File: src/rtl/nco_sweep_ctrl.sv
// Programmable frequency-sweep (chirp) tuning-word generator for the NCO: sawtooth or triangle between start and stop.
// Optional build macro SWEEP_LOG_EN selects a proportional (log-frequency) step of max(ctrl >> LOG_SHIFT, step).
module nco_sweep_ctrl #(
  parameter int WIDTH     = 32,
  parameter int DWELL_W   = 24,
  parameter int LOG_SHIFT = 6
) (
  input  logic               clk,
  input  logic               rst,
  input  logic               enable,
  input  logic [WIDTH-1:0]   start_word,
  input  logic [WIDTH-1:0]   stop_word,
  input  logic [WIDTH-1:0]   step,
  input  logic [DWELL_W-1:0] dwell,
  input  logic               mode,
  output logic [WIDTH-1:0]   ctrl,
  output logic               sweep_done,
  output logic               busy
);

  if (LOG_SHIFT < 1 || LOG_SHIFT >= WIDTH) begin : g_shift_check
    $error("nco_sweep_ctrl: LOG_SHIFT must lie in 1..WIDTH-1");
  end

  typedef enum logic [1:0] {IDLE, LOAD, RUN, ENDPT} state_t;

  localparam logic [DWELL_W-1:0] DW_ONE = DWELL_W'(1);

  state_t             state;
  logic [WIDTH-1:0]   start_q;
  logic [WIDTH-1:0]   stop_q;
  logic [WIDTH-1:0]   step_q;
  logic [DWELL_W-1:0] reload_q;
  logic [DWELL_W-1:0] cnt;
  logic               mode_q;
  logic               dir0_q;   // 1 = start->stop climbs (unsigned)
  logic               fwd_q;    // 1 = heading toward stop, 0 = returning toward start

  logic               up;
  logic [WIDTH-1:0]   target;
  logic [WIDTH-1:0]   inc;
  logic [WIDTH:0]     nxt;

  // A dwell of 0 behaves as 1: the counter reload value is max(dwell,1)-1.
  function automatic logic [DWELL_W-1:0] dwell_reload(input logic [DWELL_W-1:0] d);
    dwell_reload = (d == '0) ? '0 : d - DW_ONE;
  endfunction

  // Returns {hit, word}: one-bit-wider arithmetic catches carry/borrow, and any
  // overshoot of the target (or wrap) saturates the word onto the target.
  function automatic logic [WIDTH:0] step_sat(input logic [WIDTH-1:0] cur,
                                              input logic [WIDTH-1:0] amt,
                                              input logic [WIDTH-1:0] tgt,
                                              input logic             climb);
    logic [WIDTH:0] ext;
    logic           hit;
    if (climb) begin
      ext = {1'b0, cur} + {1'b0, amt};
      hit = ext[WIDTH] || (ext[WIDTH-1:0] >= tgt);
    end else begin
      ext = {1'b0, cur} - {1'b0, amt};
      hit = ext[WIDTH] || (ext[WIDTH-1:0] <= tgt);
    end
    step_sat = hit ? {1'b1, tgt} : {1'b0, ext[WIDTH-1:0]};
  endfunction

  assign up     = fwd_q ? dir0_q : ~dir0_q;
  assign target = fwd_q ? stop_q : start_q;

`ifdef SWEEP_LOG_EN
  logic [WIDTH-1:0] prop;
  assign prop = ctrl >> LOG_SHIFT;
  assign inc  = (prop > step_q) ? prop : step_q;
`else
  assign inc  = step_q;
`endif

  assign nxt = step_sat(ctrl, inc, target, up);

  always_ff @(posedge clk or posedge rst) begin
    if (rst) begin
      state      <= IDLE;
      ctrl       <= '0;
      sweep_done <= 1'b0;
      busy       <= 1'b0;
      start_q    <= '0;
      stop_q     <= '0;
      step_q     <= '0;
      reload_q   <= '0;
      cnt        <= '0;
      mode_q     <= 1'b0;
      dir0_q     <= 1'b0;
      fwd_q      <= 1'b0;
    end else begin
      sweep_done <= 1'b0;
      if (!enable) begin
        state <= IDLE;
        busy  <= 1'b0;
      end else begin
        case (state)
          IDLE: begin
            state <= LOAD;
            busy  <= 1'b1;
          end
          LOAD: begin
            start_q  <= start_word;
            stop_q   <= stop_word;
            step_q   <= step;
            mode_q   <= mode;
            reload_q <= dwell_reload(dwell);
            cnt      <= dwell_reload(dwell);
            dir0_q   <= (stop_word >= start_word);
            fwd_q    <= 1'b1;
            ctrl     <= start_word;
            state    <= RUN;
          end
          RUN: begin
            if (cnt == '0) begin
              cnt  <= reload_q;
              ctrl <= nxt[WIDTH-1:0];
              if (nxt[WIDTH]) begin
                sweep_done <= 1'b1;
                state      <= ENDPT;
              end
            end else begin
              cnt <= cnt - DW_ONE;
            end
          end
          ENDPT: begin
            // Endpoint is held one dwell; triangle then turns around, sawtooth restarts.
            if (cnt == '0) begin
              cnt   <= reload_q;
              state <= RUN;
              if (mode_q) begin
                fwd_q <= ~fwd_q;
              end else begin
                fwd_q <= 1'b1;
                ctrl  <= start_q;
              end
            end else begin
              cnt <= cnt - DW_ONE;
            end
          end
          default: state <= IDLE;
        endcase
      end
    end
  end

endmodule

File: config.mk
export PLATFORM = asap7
export DESIGN_NAME = nco_sweep_ctrl
export DESIGN_NICKNAME = d
export VERILOG_FILES = /design/src/rtl/nco_sweep_ctrl.sv
export SDC_FILE = /design/constraint.sdc
export NUM_CORES = 1
export LEC_CHECK = 0
export CAP_MARGIN = 20
export CORE_UTILIZATION = 50
export CORNER = WC
export DETAILED_ROUTE_END_ITERATION = 6
export DONT_BUFFER_PORTS = 1
export PLACE_DENSITY = 0.68
export SLEW_MARGIN = 0
export SYNTH_ARGS = -nofsm -noshare
export SYNTH_HDL_FRONTEND = slang
export SYNTH_SLANG_ARGS = --single-unit
File: constraint.sdc
# times in ps, capacitances in fF
create_clock -name clk -period 996 [get_ports clk]
set_input_delay 99.6 -clock clk [delete_from_list [all_inputs] [get_ports clk]]
set_output_delay 99.6 -clock clk [all_outputs]
set_load 2 [all_outputs]
## After elaboration in Yosys (flattened, before gate mapping)

Cells that the tools add are included.

- Register bits after elaboration: 183
- Input port bits: 124

- Add/sub/neg operators: 4
- Magnitude comparators: 3
- Equal/unequal tests: 10
- Multiplexer cells: 26
- Bitwise logic cells: 2
- Reduce and logical (&&, ||, !) cells: 14

Operators by type and width:

| operator | number |
|---|---|
| two-way mux 32 bit | 5 |
| one-hot mux 32 bit (3 select lines) | 1 |
| >= comparator 32 bit | 2 |
| logical NOT 24 bit | 2 |
| two-way mux 24 bit | 2 |
| one-hot mux 24 bit (2 select lines) | 1 |
| subtractor 24 x 1 -> 24 bit (second input constant) | 2 |
| adder 32 x 32 -> 33 bit | 1 |
| two-way mux 33 bit | 1 |
| subtractor 32 x 32 -> 33 bit | 1 |
| <= comparator 32 bit | 1 |
| two-way mux 1 bit | 10 |
| inequality test 3 bit (second input constant) | 3 |
| two-way mux 2 bit | 4 |
| one-hot mux 2 bit (4 select lines) | 1 |
| inequality test 2 bit (second input constant) | 3 |
| AND reduction 3 bit | 2 |
| AND reduction 5 bit | 1 |
| == test 2 bit (second input constant) | 2 |
| AND reduction 2 bit | 2 |
| nonzero test 2 bit | 2 |
| nonzero test 3 bit | 1 |
| == test 2 x 1 -> 1 bit (second input constant) | 1 |
| logical NOT 2 bit | 1 |
| other kinds (5) | 7 |

## Longest topological paths before layout

Gate-level depths: netlist (run 1).

- Depth in word-level cells: 9
- Gate-level depth with buffers: 19
- Mapped depth without buffers: 18

## Least setup slack after synthesis (run 1)

No wires, ideal clock.

- Kind: register to register
- Start: register ctrl[1]
- End: register ctrl[10]
- Setup time: 34.8 ps
- Arrival: 994.8 ps
- Data required time: 961.2 ps
- Slack: -33.5 ps
- Stages on the path, launching flop included: 19
- Cells stage by stage: DFFASRHQNx1 -> INVx1 -> FAx1 -> INVx1 -> OA211x2 -> OR3x1 -> AO211x2 -> OR5x1 -> OA211x2 -> AND2x2 -> XOR2x2 -> AND5x1 -> AND4x1 -> AO221x1 -> OAI21x1 -> NAND2x2 -> BUFx3 -> AND3x1 -> OA33x2

- Cells in the longest elaborated chain, start to end: 7
- Elaborated cells on any way between the ends: 11
- Classes of those cells: add/sub (2); order compare (2); mux (5); reduce/logical (2)

Ends and longest elaborated chain:

| item | line | RTL |
|---|---|---|
| start, declared | 16 | `output logic [WIDTH-1:0] ctrl,` |
| start signal, assigned | 114 | `ctrl <= start_word;` |
| start signal, assigned | 120 | `ctrl <= nxt[WIDTH-1:0];` |
| start signal, assigned | 138 | `ctrl <= start_q;` |
| subtractor 32 x 32 -> 33 bit / adder 32 x 32 -> 33 bit (equally long branches) | 61, 58 |  |
| <= comparator 32 bit / >= comparator 32 bit (equally long branches) | 62, 59 |  |
| logical OR 1 bit (on tied branches) | 62, 59 |  |
| two-way mux 1 bit | 57 | `if (climb) begin` |
| two-way mux 33 bit * | 64 | `step_sat = hit ? {1'b1, tgt} : {1'b0, ext[WIDTH-1:0]};` |
| two-way mux 32 bit * | 118 | `if (cnt == '0) begin` |
| one-hot mux 32 bit (3 select lines) * | 100 | `case (state)` |

Mark *: on every way between the ends. The rest lies on a longest branch, timed or not. The select of a mux whose other input is x is not followed.
A chain may end at the register's enable or synchronous reset.

## Final worst setup path (run 1)

- Start: register step_q[1], in the netlist inc[1]
- End: register ctrl[3]

- Cells in the longest elaborated chain, start to end: 7
- Elaborated cells on any way between the ends: 11
- Classes of those cells: add/sub (2); order compare (2); mux (5); reduce/logical (2)

Ends and longest elaborated chain:

| item | line | RTL |
|---|---|---|
| start, declared | 32 | `logic [WIDTH-1:0] step_q;` |
| start signal, assigned | 108 | `step_q <= step;` |
| subtractor 32 x 32 -> 33 bit / adder 32 x 32 -> 33 bit (equally long branches) | 61, 58 |  |
| <= comparator 32 bit / >= comparator 32 bit (equally long branches) | 62, 59 |  |
| logical OR 1 bit (on tied branches) | 62, 59 |  |
| two-way mux 1 bit | 57 |  |
| two-way mux 33 bit * | 64 |  |
| two-way mux 32 bit * | 118 |  |
| one-hot mux 32 bit (3 select lines) * | 100 |  |

Marks and branches as above.

==> results of run 1 <==
## cell usage after synthesis, types with 8 or more instances
cell type,number,area (sq um)
NAND2x1,129,11.3
AO22x1,34,4.46
OAI22x1,14,2.04
OR2x2,102,8.92
AND5x1,8,0.933
OA33x2,30,4.37
NOR3x1,30,4.81
AO21x1,143,12.5
XOR2x2,61,9.78
OAI21x1,54,6.30
AND4x1,26,2.65
AO221x1,52,7.58
INVx1,181,7.92
XNOR2x2,117,18.8
OR4x1,13,1.33
NOR2x1,51,4.46
AND3x1,87,7.61
OA21x2,161,16.4
AND2x2,152,13.3
AOI211x1,10,1.75
OA211x2,46,5.37
OR3x1,32,2.80
DFFASRHQNx1,183,69.4
MAJx2,65,8.53
AOI21x1,48,5.60
BUFx2,106,7.73
AO32x1,17,1.98
## critical path: cells and delay by family (launching register included)
family | cells | cell delay (ps)
flip-flops | 1 | 121
AO/OA/AOI/OAI | 8 | 403
XOR/XNOR | 1 | 60
buffers and inverters | 3 | 101
AND/OR/NAND/NOR | 6 | 290
## layer usage
layer	up-vias	routed length, um
M1	7500	-
M2	11820	2490
M3	1754	3420
M4	212	1030
M5	2	234
M6	0	0
M7	-	0
## through the flow
stage	setup slack (ps)	util (%)	setup TNS, ps	std cells	hold WS, ps
CTS	-11.9	56.1	-220	2459	0.0273
finish	-21.0	56.5	-419	2478	5.38
global route	-35.4	56.5	-890	2478	0.153
detailed placement	-8.73	53.6	-41.3	2371	83.3
floorplan	-9.59	-	-222	2193	77.6
global placement	-0.671	53.6	-0.671	2371	80.8
## final cells by class
class | count | area (sq um) | share of cell area (%)
timing repair buffer | 202 | 16.1 | 5.61
multi-input combinational | 1531 | 173 | 60.1
tap | 166 | 4.84 | 1.69
sequential | 183 | 69.4 | 24.2
tie | 183 | 8.00 | 2.79
inverter | 181 | 7.99 | 2.78
clock inverter | 14 | 2.93 | 1.02
clock buffer | 18 | 5.38 | 1.87
## placed cells by master, fill, tap and decap left out, types with 7 or more instances in the layout
cell type	instances
AND2x2	148
AND3x1	86
AND4x1	26
AND5x1	8
AO21x1	142
AO221x1	52
AO22x1	34
AO32x1	17
AOI211x1	10
AOI21x1	48
BUFx16f	16
BUFx2	179
BUFx3	10
DFFASRHQNx1	183
INVx1	178
MAJx2	65
NAND2x1	129
NOR2x1	51
NOR3x1	30
OA211x2	46
OA21x2	161
OA22x2	7
OA33x2	30
OAI21x1	54
OAI22x1	14
OR2x2	102
OR3x1	32
OR4x1	13
TIEHIx1	183
XNOR2x2	117
XOR2x2	61
## cells by family after synthesis
kind of cell,count (synthesis),synth area share [%]
adders and majority gates,67,3.46
other,1,0.0169
xor gates and xnor gates,180,11.2
AOI/OAI and AO/OA,646,29.2
and+or+nand+nor,638,22.8
DFF,183,26.8
buffers and inverters,296,6.51
## how the worst min path moves through the flow
stage                             start                        to  slack (ps)  cells after the start
2_1_floorplan  reload_q[18]$_DFFE_PP0P_  reload_q[18]$_DFFE_PP0P_          78                      1
3_3_place_gp    reload_q[0]$_DFFE_PP0P_   reload_q[0]$_DFFE_PP0P_          81                      1
3_5_place_dp    reload_q[0]$_DFFE_PP0P_   reload_q[0]$_DFFE_PP0P_          83                      1
4_1_cts                  start_word[18]   start_q[18]$_DFFE_PP0P_        0.03                      3
5_1_grt                   start_word[7]    start_q[7]$_DFFE_PP0P_         0.2                      2
6_report                 start_word[13]   start_q[13]$_DFFE_PP0P_           5                      3
## where the power goes
| part | switching, mW | total (mW) | internal, mW |
|---|---|---|---|
| combinational | 0.696 | 1.47 | 0.767 |
| sequential | 0.0591 | 0.308 | 0.248 |
| clock | 0.0862 | 0.187 | 0.101 |
## registers in the layout, indices dropped and copies added (netlist names)
register and flops:
dir0_q 1, stop_q 32, ctrl 32, reload_q 24
sweep_done 1, mode_q 1, fwd_q 1, busy 1
cnt 24, start_q 32, state 2, inc 32
## timing repair
action                                 4_1_cts  5_1_grt
resized for setup                            3       15
setup buffers                                1        8
hold buffers                                55       10
pin swaps                                    4       13
endpoints found under the hold margin       98       10
gates cloned                                 0        1
setup endpoints to repair                   30       33
==> metrics.txt, run 1 <==
status=complete, but fails checks; violations in the final reports=negative setup slack; top_reg_cell synth=DFFASRHQNx1; Cell Area, Synth=259 sq um; Initial Util=50.9%; antenna diode instance count=0; CTS tree=done; overall track demand over capacity in global routing=13.8%; H-tree depth=4; first-pass GRT wire length=10.6 mm; startpoint types=register; M4 track utilization from global routing=4.89%; Nets=2425; internal reg-to-reg setup slack=-21 ps; filler cell count=2665; largest net degree at the start of global routing=89; min cycle time layout=1017 ps; area enclosed by the die boundary=around 610 sq um; critical-path cell list=OA211x2, OR5x1, BUFx3, NAND2x1, XNOR2x2, AO22x1, AO21x1, AO222x2, AO221x1, AO221x1, AND4x1, OA211x2, OR4x1, NAND2x2, BUFx6f, BUFx12f, AND3x1, OA33x2; CTS clk-pin slew, worst paths=24 ps; Worst Max-Slew Pin Slew=between 200 and 300 ps; part of the Yosys area used for sequential elements=26.8%; cell count after synthesis=just over 2000; I/O pin cnt=between 150 and 200; Critical path origin=inc[1]$_DFFE_PP0P_; Synth Register Bits=183; ratio of routed vias to standard cells=8.59; Port Buffers=0; largest buffer count on any clock path=2; post-route fraction of the period consumed by the critical path=102%; number of hold-slack violations in the final timing report=0; reported max-cap violation count=0; M2 track utilization from global routing=approximately a third; Worst Skew=11.3 ps; launching point of the worst reg2reg path=inc[1]$_DFFE_PP0P_; synth unique cells=46; number of clock sinks seen by CTS=between 150 and 200; buffer cell driving the clock tree root=BUFx8; area of the core=around 510 sq um; Synth async-reset ratio=100%; maximum ir drop on the vdd rail=0.00238 V; clock latency at the later pin of the worst-skew pair=124 ps; Final Max Tran Viols=0; power density over the cells=6830 mW/mm^2; remaining routing DRC violations=0; Final setup viols=31; worst setup path end=ctrl[3]$_DFFE_PP0P_; Largest stage delay, worst path=121 ps; GPL Wtd Cong=between 0.6 and 0.7; final worst-path setup slack=-21.0 ps; required time of the critical path=1084 ps; CP Data Arrival Time=1105 ps; Placement Rows=83; average instance area after synthesis=about 0.13 sq um; grt total ovfl=0; Total Power=1.96 mW; horizontal die dimension=~25 um; min-delay worst type=input pin to register; M3 Resource Use GR=~27%; slowest stage cell, crit path=DFFASRHQNx1; detailed-placement wirelength estimate=5.37 mm; Leak=2870 nW; Die Y=~25 um; critical path peak fanout=8; fraction of layout instances using a drive strength above 1=43.3%; kind of end point of the critical path=register; violation count after the first detailed-routing iteration=589; most crowded layer after global routing=M2; Area Overhead vs Synth=11.1%; placement-stage cell area=272 sq um; R2R Path End=ctrl[3]$_DFFE_PP0P_; cells on worst reg2reg path=18; Relative slew margins=14.4%; max frequency=983 MHz; wire length after detailed routing=slightly above 7 mm; Setup CP Type=register to register; summed area of non-filler cells in the final layout=~290 sq um; RSZ-0062 raised after global routing=true; via count of the first global-routing pass=between 15000 and 20000; Avg WL per Cell=around 2.9 um; count of antenna-violating nets left after detailed routing=0; DR pass1 iterations=4; count of synthesis-stage warnings from yosys=1; CTS buffer count=17; count of vias placed by the detailed router=21288
No activity file was read; power rests on OpenSTA's default activity.
==> run 2: changes to the inputs <==
--- a/config.mk
+++ b/config.mk
@@ -10,6 +10,7 @@
 export CORNER = WC
 export DETAILED_ROUTE_END_ITERATION = 6
 export DONT_BUFFER_PORTS = 1
+export GPL_TIMING_DRIVEN = 0
 export PLACE_DENSITY = 0.68
 export SLEW_MARGIN = 0
 export SYNTH_ARGS = -nofsm -noshare
==> run 2 against run 1 <==
Compared with the run above:
- flip-flop and latch count did not move
- design area is 0.85% higher
- the flow still finishes with violations (negative setup slack)
- sequential power fell by 2%
- global-route usage grew 1.0 points
- non-clock buffer count rose by 20
- largest cell class unchanged
==> metrics.txt, run 2 (synthesis results as in run 1) <==
status=complete, but fails checks; violations in the final reports=negative setup slack; horizontal die dimension=24.7 um (unchanged); CP Data Arrival Time=1160 ps (+56 ps); part of the power in registers=15.3% (-0.4 points); Initial Util=50.9% (unchanged); Largest stage delay, worst path=85 ps (-37 ps); count of vias placed by the detailed router=21711 (+2.0%); summed area of non-filler cells in the final layout=290 sq um (+0.85%); violation count after the first detailed-routing iteration=629 (+6.8%); largest net degree at the start of global routing=39 (-56%); total placed cells including tap cells=2364 (-0.30%); Setup WS pre-CTS=-160 ps (-151 ps); area of the core=508 sq um (unchanged); CTS clk-pin slew, worst paths=23 ps (about the same); ratio of routed vias to standard cells=8.69 (+1.2%); RSZ-0062 raised after global routing=true; GPL Wtd Cong=0.647 (+2.7%); area used by sequential logic in the layout=69.4 sq um (unchanged); buffer cell driving the clock tree root=BUFx8; Nets=2445 (+0.82%); number of hold-slack violations in the final timing report=0 (unchanged); first-pass GRT wire length=11.1 mm (+5.0%); Port Buffers=0 (unchanged); placement-stage cell area=273 sq um (+0.26%); grt total ovfl=0 (unchanged); critical-path cell list=BUFx2, XNOR2x2, OR2x2, BUFx2, OA21x2, OA21x2, OA21x2, OA31x2, OR5x1, AND4x2, XNOR2x1, MAJx2, OR4x1, OR4x2, NAND2x2, BUFx6f, BUFx6f, NOR3x1, OA33x2; most common cell after layout, fill and taps aside=BUFx2; Leak=2950 nW (+2.7%); detailed-placement wirelength estimate=6.07 mm (+13%); Avg WL per Cell=3.11 um (+7.3%); critical path peak fanout=10 (+2); number of clock sinks seen by CTS=183 (unchanged); kind of end point of the critical path=register; detailed-routed wire length on M3=3.92 mm (+14%); fraction of layout instances using a drive strength above 1=44.0% (+0.61 points); Die Y=24.7 um (unchanged); startpoint types=register; non-filler instance count after layout=2498 (+0.81%); Final TNS setup=-1597 ps (-1178 ps); Final setup viols=32 (+3.2%); min cycle time layout=1054 ps (+37.4 ps); antenna diode instance count=0 (unchanged); clock latency at the later pin of the worst-skew pair=127 ps (+3 ps); Worst Max-Slew Pin Slew=174 ps (-99.4 ps); filler cell count=2741 (+2.9%); DR pass1 iterations=5 (+1); reported max-cap violation count=0 (unchanged); clock group share of total power=9.6% (about the same); min-delay worst type=input pin to register; post-route fraction of the period consumed by the critical path=106% (+3.8 points); Crit path buffers/inverters=4 (+1); M2 wire length=2.55 mm (+2.4%); CTS tree=done; H-tree depth=4 (unchanged); max frequency=948 MHz (-3.5%); Placement Rows=83 (unchanged); CTS buffer count=17 (unchanged); Layout Utilization=57.0% (+0.48 points); area taken by multi-input logic gates=173 sq um (+0.13%); Relative slew margins=45.5% (+31 points); remaining routing DRC violations=0 (unchanged); commonest cells after routing, fill and taps aside=193 x BUFx2, 183 x DFFASRHQNx1, 183 x TIEHIx1, 178 x INVx1, 161 x OA21x2; Final Max Tran Viols=0 (unchanged); Detail Route M4 WL=1.06 mm (+2.8%); slowest stage cell, crit path=OR5x1; I/O pin cnt=158 (unchanged); count of antenna-violating nets left after detailed routing=0 (unchanged); tightest hold margin=1.02 ps (-4.36 ps); area enclosed by the die boundary=612 sq um (unchanged); Area Overhead vs Synth=12.0%; largest buffer count on any clock path=2 (unchanged); Comb power frac=75.1% (+0.4 points); maximum ir drop on the vdd rail=0.00231 V (-3.0%); P_sw=849 uW (+0.95%); internal power consumption=1.11 mW (-0.13%); Setup CP Type=register to register; required time of the critical path=1102 ps (+18 ps); Sw Ratio=43.2% (+0.26 points); largest delay contributor family on the critical path=simple AND/OR/NAND/NOR gates; final worst-path setup slack=-58.5 ps (-37.4 ps); via count of the first global-routing pass=18615 (+0.86%); overall track demand over capacity in global routing=14.9% (+1.0 points); wire length after detailed routing=7.76 mm (+8.2%); power density over the cells=6790 mW/mm^2 (-0.51%); Worst Skew=15.1 ps (+3.78 ps); Total Power=1.97 mW (+0.34%); Critical Path Most Common Cell=OA21x2
==> run 2: cell count changes in the layout (fill, tap and decap cells not counted), moves of 3 or more <==
cell        change
BUFx5           -5
BUFx16f         +5
CKINVDCx10      -3
BUFx2          +14
BUFx6f          +3
BUFx3           +3
==> run 2: worst paths after layout <==
kind / startpoint / cells after the start / slack [ps] / end
max in group asynchronous: rst / 5 / 773 / inc[11]$_DFFE_PP0P_
worst min register to register: reload_q[0]$_DFFE_PP0P_ / 1 / 80 / reload_q[0]$_DFFE_PP0P_
worst max register to register: inc[10]$_DFFE_PP0P_ / 19 / -58 / ctrl[7]$_DFFE_PP0P_
worst min-delay path: start_word[10] / 3 / 1 / start_q[10]$_DFFE_PP0P_
min in group asynchronous: rst / 3 / 27 / reload_q[18]$_DFFE_PP0P_
worst max-delay path: inc[10]$_DFFE_PP0P_ / 19 / -58 / ctrl[7]$_DFFE_PP0P_
==> run 2: metal layers <==
layer  part of all wire, %  GRT usage [%]
M5                     3.0           3.20
M3                      50           31.6
M7                       0              0
M4                      14           4.40
M2                      33           33.2
M6                   0.090              0
==> run 2: power groups by stage <==
stage / clock (mW) / sequential, mW / combinational (mW)
final: 0.189 / 0.302 / 1.48
after global routing: 0.195 / 0.306 / 1.52
after CTS: 0.190 / 0.302 / 1.43
after detailed placement: 0 / 0.307 / 1.40
after global placement: 0 / 0.309 / 1.39
after floorplan: 0 / 0.300 / 1.23
==> run 2: layout make-up <==
cell class / instances / share of cell area [%]
Clock buffer: 19 / 1.96
Multi-Input combinational cell: 1531 / 59.7
Tap cell: 166 / 1.67
Clock inverter: 13 / 0.795
Timing Repair Buffer: 109 / 3.42
Inverter: 181 / 2.76
Sequential cell: 183 / 24.0
Tie cell: 183 / 2.76
Buffer: 113 / 3.02
==> run 2: what timing repair did <==
item | 4_1_cts | 5_1_grt
setup buffers | 26 | 9
pin swaps | 22 | 10
gates resized for setup | 11 | 12
endpoints found under the setup margin | 34 | 34
hold buffers | 48 | 19
hold endpoints to repair | 74 | 21
cloned | 0 | 2
==> run 2: worst register-to-register path: cells and delay by family (launching register included) <==
| family | cells | stage delay (ps) |
|---|---|---|
| AND/OR/NAND/NOR | 7 | 382 |
| AO/OA/AOI/OAI | 5 | 229 |
| buffers and inverters | 4 | 174 |
| XOR/XNOR | 2 | 121 |
| flip-flops | 1 | 80 |
| adder cells (fa/ha/maj) | 1 | 47 |
==> run 3: changes to the inputs <==
--- a/config.mk
+++ b/config.mk
@@ -6,6 +6,7 @@
 export NUM_CORES = 1
 export LEC_CHECK = 0
 export CAP_MARGIN = 20
+export CORE_MARGIN = 1.5
 export CORE_UTILIZATION = 50
 export CORNER = WC
 export DETAILED_ROUTE_END_ITERATION = 6
==> run 3 against run 2 <==
Compared with the run above:
- the run still ends with negative setup slack unresolved
- first-iteration DRC count shrank 4.0%
- power grew 1.1%
- final cell count grew 0.68%
- die area grew 8.2%
- maximum frequency grew 2.1%
- largest cell class unchanged
- register-to-register slack gained 21 ps
- sequential share of layout area shrank 0.19 points
- flip-flop and latch count is the same
- sequential power is essentially flat
- critical endpoint is now ctrl[27]$_DFFE_PP0P_
- clock skew shrank 1.6 ps
- combinational power is essentially flat
==> metrics.txt, run 3 (synthesis results as in run 1) <==
part of the power in registers=15.1% (-0.2 points); Avg WL per Cell=3.14 um (+0.92%); CTS buffer count=17 (unchanged); Final setup viols=33 (+3.1%); Relative slew margins=44.7% (-0.76 points); final worst-path setup slack=-37.0 ps (+21.5 ps); cells on worst reg2reg path=18 (-1); violation count after the first detailed-routing iteration=604 (-4.0%); largest buffer count on any clock path=2 (unchanged); critical path peak fanout=5 (-5); DR pass1 iterations=4 (-1); commonest cells after routing, fill and taps aside=208 x BUFx2, 183 x DFFASRHQNx1, 183 x TIEHIx1, 178 x INVx1, 161 x OA21x2; M3 Resource Use GR=29.0% (-2.6 points); reported max-cap violation count=0 (unchanged); clock latency at the later pin of the worst-skew pair=125 ps (-2 ps); antenna diode instance count=0 (unchanged); count of vias placed by the detailed router=21755 (+0.20%); max frequency=968 MHz (+2.1%); internal power consumption=1.13 mW (+1.5%); P_sw=854 uW (+0.59%); M2 track utilization from global routing=29.3% (-4.0 points); Port Buffers=0 (unchanged); fraction of layout instances using a drive strength above 1=44.4% (+0.49 points); Total Power=1.99 mW (+1.1%); Placement Rows=83 (unchanged); GPL Wtd Cong=0.646 (-0.12%); Final Max Tran Viols=0 (unchanged); Initial Util=50.9% (unchanged); grt total ovfl=0 (unchanged); min-delay worst type=input pin to register; ratio of routed vias to standard cells=8.65 (-0.47%); M4 track utilization from global routing=4.93% (+0.53 points); Final TNS setup=-925 ps (+672 ps); remaining routing DRC violations=0 (unchanged); kind of end point of the critical path=register; cell count of the worst hold path=2 (-1); detailed-placement wirelength estimate=6.16 mm (+1.5%); overall track demand over capacity in global routing=13.8% (-1.1 points); wire length after detailed routing=7.89 mm (+1.6%); largest net degree at the start of global routing=36 (-7.7%); RSZ-0062 raised after global routing=true; via count of the first global-routing pass=18939 (+1.7%); count of antenna-violating nets left after detailed routing=0 (unchanged); Worst Max-Slew Pin Slew=177 ps (+2.43 ps); most crowded layer after global routing=M2; area of the core=508 sq um (unchanged); CP Data Arrival Time=1122 ps (-38 ps); clock group share of total power=9.4% (-0.2 points); Die Y=25.7 um (+4.0%); number of hold-slack violations in the final timing report=0 (unchanged); Nets=2462 (+0.70%); violations in the final reports=negative setup slack; first-pass GRT wire length=11.3 mm (+1.5%); required time of the critical path=1085 ps (-17 ps); power density over the cells=6810 mW/mm^2 (+0.30%); Worst Skew=13.6 ps (-1.55 ps); Leak=2990 nW (+1.3%); most common cell after layout, fill and taps aside=BUFx2; I/O pin cnt=158 (unchanged); number of clock sinks seen by CTS=183 (unchanged); Setup CP Type=register to register; startpoint types=register; area enclosed by the die boundary=662 sq um (+8.2%); post-route fraction of the period consumed by the critical path=104% (-2.2 points); maximum ir drop on the vdd rail=0.00237 V (+2.5%); status=complete, but fails checks; H-tree depth=4 (unchanged); Setup WS pre-CTS=-161 ps (-1.00 ps); CTS tree=done; buffer cell driving the clock tree root=BUFx8; Sw Ratio=42.9% (-0.22 points); horizontal die dimension=25.7 um (+4.0%); CTS clk-pin slew, worst paths=24 ps (about the same); Area Overhead vs Synth=12.9%; min cycle time layout=1033 ps (-21.5 ps); Comb power frac=75.5% (+0.4 points)
## run 3: routing by layer
metal / wire length [um] / share of wire [%]
M7: 0 / 0
M6: 13 / 0.16
M5: 335 / 4.2
M4: 1090 / 14
M3: 3920 / 50
M2: 2520 / 32
## run 3: power groups by stage
stage               Clock, mW  Sequential, mW  Combinational, mW
finish                  0.186           0.301               1.50
global route            0.193           0.305               1.54
CTS                     0.188           0.301               1.46
detailed placement          0           0.306               1.40
global placement            0           0.309               1.39
floorplan                   0           0.300               1.23
## run 3: area by class of cell
type | count | area (sq um)
tie | 183 | 8.00
sequential | 183 | 69.4
timing repair buffer | 124 | 11.2
tap | 166 | 4.84
inverter | 181 | 7.99
buffer | 114 | 9.27
fill | 2717 | 216
clock buffer | 19 | 5.55
clock inverter | 13 | 2.61
multi-input combinational | 1532 | 173
## run 3: critical path, stage by stage, from the launching register on
cell         delay (ps)
DFFASRHQNx1         111
BUFx3                45
FAx1                 58
AOI221x1             69
OR3x1                71
AO211x2              52
AOI211x1             61
XNOR2x2              78
XOR2x2               52
OA211x2              41
AND3x1               40
AND4x1               53
AO221x1              47
OAI21x1              27
NAND2x2              34
BUFx6f               38
BUFx6f               27
AND4x1               45
OA33x2               41
## run 3: worst paths after layout
check	startpoint	endpoint	slack, ps
hold / removal	start_word[3]	start_q[3]$_DFFE_PP0P_	6
min in group asynchronous	rst	cnt[22]$_DFFE_PP0P_	19
hold reg to reg	reload_q[18]$_DFFE_PP0P_	reload_q[18]$_DFFE_PP0P_	81
max in group asynchronous	rst	ctrl[3]$_DFFE_PP0P_	788
setup / recovery	inc[1]$_DFFE_PP0P_	ctrl[27]$_DFFE_PP0P_	-37
setup reg to reg	inc[1]$_DFFE_PP0P_	ctrl[27]$_DFFE_PP0P_	-37
## run 3: timing repair
action	in CTS	in global routing
pin swaps	42	14
cloned	2	1
gates resized for setup	26	9
hold endpoints to repair	92	3
setup buffers	37	9
endpoints found under the setup margin	34	34
hold buffers	68	3
## run 3: through the flow
| stage | area, sq um | utilization [%] | instances | hold WS (ps) |
|---|---|---|---|---|
| 5_1_grt | 292 | 57.4 | 2515 | 0.144 |
| 3_5_place_dp | 273 | 53.8 | 2365 | 80.9 |
| 4_1_cts | 291 | 57.2 | 2504 | 0.574 |
| 6_report | 292 | 57.4 | 2515 | 5.84 |
| 3_3_place_gp | 272 | 53.4 | 2359 | 79.9 |
| 2_1_floorplan | 267 | - | 2193 | 77.6 |
